--- config.mk ---
export PLATFORM = asap7
export DESIGN_NAME = fft_frame_ctrl
export DESIGN_NICKNAME = d
export VERILOG_FILES = /design/src/rtl/fft_pkg.sv /design/src/rtl/fft_inflight_q.sv /design/src/rtl/fft_frame_ctrl.sv
export SDC_FILE = /design/constraint.sdc
export NUM_CORES = 1
export LEC_CHECK = 0
export BUFFER_PORTS_ARGS = -buffer_cell BUFx3_ASAP7_75t_R
export CAP_MARGIN = 0
export CORE_ASPECT_RATIO = 0.5
export CORE_MARGIN = 1.5
export CORE_UTILIZATION = 45
export CORNER = BC
export CTS_BUF_LIST = BUFx16f_ASAP7_75t_R
export DETAILED_ROUTE_END_ITERATION = 12
export PLACE_DENSITY = 0.68
export SLEW_MARGIN = 20
export SYNTH_ARGS = -nofsm -noshare
export SYNTH_HDL_FRONTEND = slang
export SYNTH_SLANG_ARGS = --single-unit
--- constraint.sdc ---
# times in ps, capacitances in fF
create_clock -name clk -period 390 [get_ports clk]
set_input_delay 19.5 -clock clk [delete_from_list [all_inputs] [get_ports clk]]
set_output_delay 19.5 -clock clk [all_outputs]
set_load 0.5 [all_outputs]
--- src/rtl/fft_pkg.sv ---
// fft_pkg
// Definitions shared by the FFT frame sequencer and its helpers.
//   DEF_DATA_W / DEF_N_POINT / DEF_LATENCY : default sample width, FFT size
//                                            and FFT pipeline latency
//   state_e    : sequencer states (IDLE / RUN / DRAIN)
//   sample_t   : one complex sample {re, im}
//   bit_reverse: reverses the low 'width' bits of a 16-bit value
package fft_pkg;

  localparam int DEF_DATA_W  = 16;
  localparam int DEF_N_POINT = 128;
  localparam int DEF_LATENCY = 268;

  typedef enum logic [1:0] {
    IDLE  = 2'd0,
    RUN   = 2'd1,
    DRAIN = 2'd2
  } state_e;

  typedef struct packed {
    logic signed [DEF_DATA_W-1:0] re;
    logic signed [DEF_DATA_W-1:0] im;
  } sample_t;

  // Shift the value out LSB-first into the result, one bit per index bit,
  // so the low 'width' bits of the result hold the mirrored index.
  function automatic logic [15:0] bit_reverse(input logic [15:0] value, input int width);
    logic [15:0] v;
    logic [15:0] r;
    v = value;
    r = '0;
    for (int i = 0; i < 16; i++) begin
      if (i < width) begin
        r = {r[14:0], v[0]};
        v = {1'b0, v[15:1]};
      end
    end
    return r;
  endfunction

endpackage

--- src/rtl/fft_inflight_q.sv ---
// fft_inflight_q
// Small circular FIFO of frame start timestamps. One entry per frame that
// has been handed to the FFT but has not yet finished leaving it.
//   clk, reset : clock, asynchronous active-high reset (empties the queue)
//   push       : store push_ts as the newest entry
//   push_ts    : timestamp of the frame just started
//   pop        : drop the oldest entry
//   head       : oldest timestamp (meaningful only when empty is low)
//   empty      : no frames in flight
module fft_inflight_q #(
  parameter int DEPTH = 4,
  parameter int W     = 10
) (
  input  logic         clk,
  input  logic         reset,
  input  logic         push,
  input  logic [W-1:0] push_ts,
  input  logic         pop,
  output logic [W-1:0] head,
  output logic         empty
);

  localparam int PTR_W = (DEPTH > 1) ? $clog2(DEPTH) : 1;
  localparam int CNT_W = $clog2(DEPTH + 1);

  logic [W-1:0]     mem [DEPTH];
  logic [PTR_W-1:0] rd_ptr;
  logic [PTR_W-1:0] wr_ptr;
  logic [CNT_W-1:0] count;
  logic             full;
  logic             do_push;
  logic             do_pop;

  function automatic logic [PTR_W-1:0] next_ptr(input logic [PTR_W-1:0] p);
    return (p == PTR_W'(DEPTH - 1)) ? '0 : p + 1'b1;
  endfunction

  assign empty   = (count == '0);
  assign full    = (count == CNT_W'(DEPTH));
  assign do_pop  = pop && !empty;
  assign do_push = push && (!full || do_pop);
  assign head    = mem[rd_ptr];

  // Storage carries no reset; entries are only read while the count says
  // they hold a live timestamp.
  always_ff @(posedge clk) begin
    if (do_push) begin
      mem[wr_ptr] <= push_ts;
    end
  end

  always_ff @(posedge clk or posedge reset) begin
    if (reset) begin
      rd_ptr <= '0;
      wr_ptr <= '0;
      count  <= '0;
    end else begin
      if (do_push) begin
        wr_ptr <= next_ptr(wr_ptr);
      end
      if (do_pop) begin
        rd_ptr <= next_ptr(rd_ptr);
      end
      if (do_push && !do_pop) begin
        count <= count + 1'b1;
      end else if (do_pop && !do_push) begin
        count <= count - 1'b1;
      end
    end
  end

  // The depth is sized so the sequencer can never have more frames in
  // flight than there are slots.
  a_no_overflow: assert property (@(posedge clk) disable iff (reset) !(push && full && !pop));
  a_no_underflow: assert property (@(posedge clk) disable iff (reset) !(pop && empty));

endmodule

--- src/rtl/fft_frame_ctrl.sv ---
// fft_frame_ctrl
// Frame sequencer around an FFT core: feeds the FFT gap-free with N_POINT
// samples per frame (start pulse on sample 0), follows every frame through
// the fixed FFT latency, and tags the FFT output with first/last/index.
// Runs cfg_frames frames (0 = until stop), drains, then pulses done.
//
// Build option: define FFT_FRAME_CTRL_BITREV_EN to make m_index the
// bit-reversed output sample count (bit-reversed-order FFT output);
// otherwise m_index counts 0..N_POINT-1.
//
// Ports
//   clk, reset            : clock, asynchronous active-high reset
//   go, stop, cfg_frames  : run control (go in IDLE, stop in RUN)
//   busy, done            : RUN/DRAIN indicator, end-of-run pulse
//   err_underrun          : sticky, a slot was issued without s_valid
//   frames_done           : output frames completed this run
//   s_valid/s_ready/s_re/s_im           : upstream sample stream
//   fft_start/fft_valid/fft_re/fft_im   : FFT input side (registered)
//   fft_out_re/fft_out_im               : FFT outputs
//   m_valid/m_first/m_last/m_index      : output tags (registered)
//   m_re/m_im                           : FFT outputs gated by m_valid
module fft_frame_ctrl
  import fft_pkg::*;
#(
  parameter int N_POINT = DEF_N_POINT,
  parameter int DATA_W  = DEF_DATA_W,
  parameter int LATENCY = DEF_LATENCY,
  localparam int IDX_W  = $clog2(N_POINT)
) (
  input  logic              clk,
  input  logic              reset,
  input  logic              go,
  input  logic              stop,
  input  logic [15:0]       cfg_frames,
  output logic              busy,
  output logic              done,
  output logic              err_underrun,
  output logic [15:0]       frames_done,
  input  logic              s_valid,
  output logic              s_ready,
  input  logic [DATA_W-1:0] s_re,
  input  logic [DATA_W-1:0] s_im,
  output logic              fft_start,
  output logic              fft_valid,
  output logic [DATA_W-1:0] fft_re,
  output logic [DATA_W-1:0] fft_im,
  input  logic [DATA_W-1:0] fft_out_re,
  input  logic [DATA_W-1:0] fft_out_im,
  output logic              m_valid,
  output logic              m_first,
  output logic              m_last,
  output logic [IDX_W-1:0]  m_index,
  output logic [DATA_W-1:0] m_re,
  output logic [DATA_W-1:0] m_im
);

  localparam int TS_W    = $clog2(LATENCY + N_POINT) + 1;
  localparam int Q_DEPTH = LATENCY / N_POINT + 2;

  localparam logic [1:0] S_IDLE  = IDLE;
  localparam logic [1:0] S_RUN   = RUN;
  localparam logic [1:0] S_DRAIN = DRAIN;

  logic [1:0]       state;
  logic [IDX_W-1:0] slot;
  logic [15:0]      cfg_lat;
  logic [15:0]      frames_issued;
  logic [15:0]      issued_next;
  logic             stop_lat;
  logic             in_run;
  logic             slot_last;
  logic             run_end;
  logic             drain_end;
  logic             go_accept;

  logic [TS_W-1:0]  ts_cnt;
  logic [TS_W-1:0]  ts_diff;
  logic             q_push;
  logic             q_pop;
  logic [TS_W-1:0]  q_head;
  logic             q_empty;

  logic             emitting;
  logic [IDX_W-1:0] emit_cnt;
  logic [IDX_W-1:0] emit_idx;
  logic [IDX_W-1:0] out_idx;
  logic             start_hit;
  logic             emit;
  logic             emit_last;

  assign in_run      = (state == S_RUN);
  assign go_accept   = (state == S_IDLE) && go;
  assign busy        = (state != S_IDLE);
  assign s_ready     = in_run;
  assign slot_last   = (slot == IDX_W'(N_POINT - 1));
  assign issued_next = frames_issued + 16'd1;
  // A stop arriving on the last slot itself still ends the run after it.
  assign run_end     = in_run && slot_last &&
                       (((cfg_lat != 16'd0) && (issued_next == cfg_lat)) || stop_lat || stop);

  // The timestamp recorded for a frame is the counter value on the edge that
  // issues its slot 0, so the first output sample is due exactly LATENCY
  // counts later. Modular subtraction makes counter wrap harmless.
  assign q_push    = in_run && (slot == '0);
  assign ts_diff   = ts_cnt - q_head;
  assign start_hit = !emitting && !q_empty && (ts_diff == TS_W'(LATENCY));
  assign emit      = emitting || start_hit;
  assign emit_idx  = emitting ? emit_cnt : '0;
  assign emit_last = emit && (emit_idx == IDX_W'(N_POINT - 1));
  assign q_pop     = emit_last;
  // The head is popped together with m_last being registered, so an empty
  // queue while m_last is visible means the final frame has left.
  assign drain_end = (state == S_DRAIN) && m_last && q_empty;

`ifdef FFT_FRAME_CTRL_BITREV_EN
  assign out_idx = IDX_W'(bit_reverse(16'(emit_idx), IDX_W));
`else
  assign out_idx = emit_idx;
`endif

  assign m_re = m_valid ? fft_out_re : '0;
  assign m_im = m_valid ? fft_out_im : '0;

  fft_inflight_q #(
    .DEPTH (Q_DEPTH),
    .W     (TS_W)
  ) u_inflight_q (
    .clk     (clk),
    .reset   (reset),
    .push    (q_push),
    .push_ts (ts_cnt),
    .pop     (q_pop),
    .head    (q_head),
    .empty   (q_empty)
  );

  // Input side: run-control FSM and the gap-free FFT feed. Every RUN cycle
  // issues a slot; a missing upstream sample is replaced by zeros.
  always_ff @(posedge clk or posedge reset) begin
    if (reset) begin
      state         <= S_IDLE;
      slot          <= '0;
      cfg_lat       <= '0;
      frames_issued <= '0;
      stop_lat      <= 1'b0;
      err_underrun  <= 1'b0;
      done          <= 1'b0;
      fft_start     <= 1'b0;
      fft_valid     <= 1'b0;
      fft_re        <= '0;
      fft_im        <= '0;
    end else begin
      done      <= 1'b0;
      fft_start <= 1'b0;
      fft_valid <= 1'b0;
      fft_re    <= '0;
      fft_im    <= '0;
      case (state)
        S_IDLE: begin
          if (go) begin
            state         <= S_RUN;
            cfg_lat       <= cfg_frames;
            err_underrun  <= 1'b0;
            slot          <= '0;
            frames_issued <= '0;
            stop_lat      <= 1'b0;
          end
        end
        S_RUN: begin
          fft_valid <= 1'b1;
          fft_start <= (slot == '0);
          if (s_valid) begin
            fft_re <= s_re;
            fft_im <= s_im;
          end else begin
            err_underrun <= 1'b1;
          end
          slot <= slot + 1'b1;
          if (stop) begin
            stop_lat <= 1'b1;
          end
          if (slot_last) begin
            frames_issued <= issued_next;
            stop_lat      <= 1'b0;
            if (run_end) begin
              state <= S_DRAIN;
            end
          end
        end
        S_DRAIN: begin
          if (drain_end) begin
            state <= S_IDLE;
            done  <= 1'b1;
          end
        end
        default: state <= S_IDLE;
      endcase
    end
  end

  // Output side: free-running timestamp counter and output frame tagging.
  always_ff @(posedge clk or posedge reset) begin
    if (reset) begin
      ts_cnt      <= '0;
      emitting    <= 1'b0;
      emit_cnt    <= '0;
      m_valid     <= 1'b0;
      m_first     <= 1'b0;
      m_last      <= 1'b0;
      m_index     <= '0;
      frames_done <= '0;
    end else begin
      ts_cnt  <= ts_cnt + 1'b1;
      m_valid <= emit;
      m_first <= emit && (emit_idx == '0);
      m_last  <= emit_last;
      m_index <= emit ? out_idx : '0;
      if (emit) begin
        emitting <= !emit_last;
        emit_cnt <= emit_idx + 1'b1;
      end
      if (go_accept) begin
        frames_done <= '0;
      end else if (emit_last) begin
        frames_done <= frames_done + 16'd1;
      end
    end
  end

endmodule

==> flow_summary.json <==
{
  "initial_core_util_pct": 46.0,
  "netlist_area_sq_um": 133,
  "cp-start-kind": "register",
  "die-area_sq_um": 413,
  "insertion_delay_ps": 49,
  "port_buffers": 180,
  "cts_max_path_buffers": 2,
  "leakagePower_nw": 101,
  "use_m3_pct": 17.7,
  "grt_usage_pct": 8.45,
  "m2_usage_pct": 17.8,
  "std_cell_rows": 44,
  "fin_cells": 1420,
  "cts_tree": "built",
  "grtUsagem4_pct": 2.02,
  "placed_area_sq_um": 154,
  "cts-root-buf": "BUFx16f",
  "peakVddDrop_v": 0.00518,
  "hold_violations": 0,
  "clock-sinks": 169,
  "wl_per_cell_um": 2.02,
  "cp_max_fo": 23,
  "status": "finished, final reports clean",
  "tightest_slew_ps": 193,
  "die_w_um": 27.3,
  "areaGrowthSynthToFinish_pct": 26.8,
  "worstPathRequired_ps": 431,
  "cts.htree.levels": 4,
  "firstDrtPassIters": 4,
  "syn_inst": 935,
  "io_pins": 181,
  "end_kind": "register",
  "tns_ps": 0,
  "rsz0062_at_grt": "no",
  "async_flop_share_pct": 76.3,
  "globalRoute.totalOverflow": 0,
  "gp_congestion": 0.588,
  "antenna_left": 0,
  "fmax_ghz": 2.90,
  "grt_max_degree": 78,
  "synth_area_leader_cell": "DFFASRHQNx1",
  "place_inst": 1293,
  "dpl.hpwl_mm": 2.11,
  "grt_pass1_vias": 9142,
  "synth-seq-area-share_pct": 45.7,
  "fin_skew_ps": 7.43,
  "powerDensity_nw_per_um2": 7690,
  "drt_wl_total_mm": 2.87,
  "slew_headroom_pct": 39.6,
  "drt_iter0_markers": 236,
  "yosys_warnings": 1,
  "setup_viol": 0,
  "core_sq_um": 288,
  "vias": 9749,
  "drive_above_1_share_pct": 41.3,
  "grt-busiest-layer": "M2",
  "finalInstanceArea_sq_um": 168,
  "antennaDiodeCount": 0,
  "final_cell_mix": "186 x BUFx3, 129 x DFFASRHQNx1, 129 x TIEHIx1",
  "period_share_pct": 88.5,
  "cts.clk_slew.worst_paths_ps": 10,
  "yosys_most_used_dff": "DFFASRHQNx1",
  "ys_types": 41,
  "syn_avg_cell_area_sq_um": 0.142,
  "fin_crit_ps": 345,
  "drv_cap": 0,
  "power.total_mw": 1.29,
  "die_h_um": 15.1,
  "hp-class": "in2reg",
  "cts_buffers": 17,
  "drc": 0,
  "finalNetCount": 1404,
  "nFillCells": 1473,
  "crit_type": "reg2reg",
  "grt_pass1_wl_mm": 4.52,
  "whs_ps": 3.24,
  "multiInputGateArea_sq_um": 63.3,
  "via_per_inst": 6.87,
  "ys_top_cells_by_area": "DFFASRHQNx1 37%, DFFHQNx1 8.8%, NAND2x1 5.4%",
  "final_common_cell": "BUFx3",
  "seq_area_sq_um": 60.6,
  "yosysTopAreaCellShare_pct": 36.9,
  "cp.arrival_ps": 387,
  "ys_seq_elements": 169,
  "slew_violations": 0
}
[power by group]
| part | switching [mW] | internal, mW | total, mW |
|---|---|---|---|
| Combinational | 0.0381 | 0.0456 | 0.0838 |
| Sequential | 0.00332 | 0.450 | 0.453 |
| Clock | 0.310 | 0.446 | 0.756 |
| Total | 0.351 | 0.941 | 1.29 |
[flip-flops by register name (all words and copies together) (netlist names), 2 cells and up]
name	flops
cfg_lat	16
u_inflight_q.wr_ptr	2
frames_issued	16
fft_re	16
ts_cnt	10
emit_cnt	7
state	2
u_inflight_q.mem	40
u_inflight_q.rd_ptr	2
u_inflight_q.count	3
frames_done	16
m_index	7
slot	7
fft_im	16
[routing by layer]
layer | vias to the layer above | wire length (um)
M3 | 490 | 1480
M7 | - | 4
M5 | 2 | 200
M4 | 186 | 169
M1 | 3763 | -
M2 | 5306 | 1020
M6 | 2 | 0
[repair_timing]
action                    4_1_cts  5_1_grt
setup buffers                   0        0
hold buffers                   87        8
hold endpoints to repair       45       11
resized for setup               0        0
[critical path, stage by stage (launching register included)]
cell and delay [ps]:
DFFASRHQNx1 72, BUFx3 40, NAND2x1 8, OA211x2 30, OA21x2 23, OR4x1 38, AO21x1 20, AO221x1 21
AO211x2 18, OR4x2 40, AO21x2 22
[area by class of cell]
type / count / share of cell area, %
multi-input combinational: 604 / 37.7
sequential: 169 / 36.0
timing repair buffer: 282 / 13.9
clock buffer: 18 / 3.43
tie: 129 / 3.36
inverter: 116 / 3.07
tap: 88 / 1.53
clock inverter: 14 / 1.03
[final timing paths]
| path | from | endpoint | slack (ps) | cells after the start |
|---|---|---|---|---|
| worst max-delay path | u_inflight_q.rd_ptr[1] | emit_cnt[2] | 45 | 10 |
| worst min-delay path | cfg_frames[7] | cfg_lat[7] | 3 | 3 |
| worst max register to register | u_inflight_q.rd_ptr[1] | emit_cnt[2] | 45 | 10 |
| worst min register to register | u_inflight_q.mem[1][8] | u_inflight_q.mem[1][8] | 45 | 2 |
| max in group asynchronous | reset | u_inflight_q.wr_ptr[1] | 286 | 3 |
| min in group asynchronous | reset | fft_re[12] | 4 | 2 |
[synth_stat cells, types with 2 or more instances]
cell type and number:
AOI211x1 7, AO221x1 2, OR2x2 23, DFFHQNx1 40
AO211x2 11, MAJx2 2, NOR3x1 3, XNOR2x2 31
OA31x2 3, AND5x1 6, AO21x1 43, BUFx3 6
XOR2x2 10, OR3x1 42, OA21x2 69, BUFx6f 2
NOR2x1 32, AND2x4 4, AND2x2 58, AO22x1 2
OR4x1 12, AND3x1 70, OA211x2 17, AO32x1 5
DFFASRHQNx1 129, BUFx2 37, AO21x2 2, AOI21x1 22
INVx1 114, AND4x1 9, NAND2x1 82, NAND3x1 3
OAI21x1 23, OR5x1 7
[logic make-up after synthesis]
| kind of cell | synth area share [%] |
|---|---|
| buffers and inverters | 6.52 |
| adder cells (fa/ha/maj) | 0.198 |
| AO/OA/AOI/OAI | 18.3 |
| XOR/XNOR | 4.96 |
| flip-flops | 45.7 |
| AND/OR/NAND/NOR | 24.3 |
| other | 0.0330 |
[stage by stage]
step / utilization [%] / worst slack (ps)
after floorplan: - / 84.2
after global placement: 53.4 / 55.6
after detailed placement: 53.4 / 51.9
after CTS: 58.2 / 44.7
after global routing: 58.4 / 34.4
final: 58.4 / 44.7
Power figures use the tool's default switching activity.
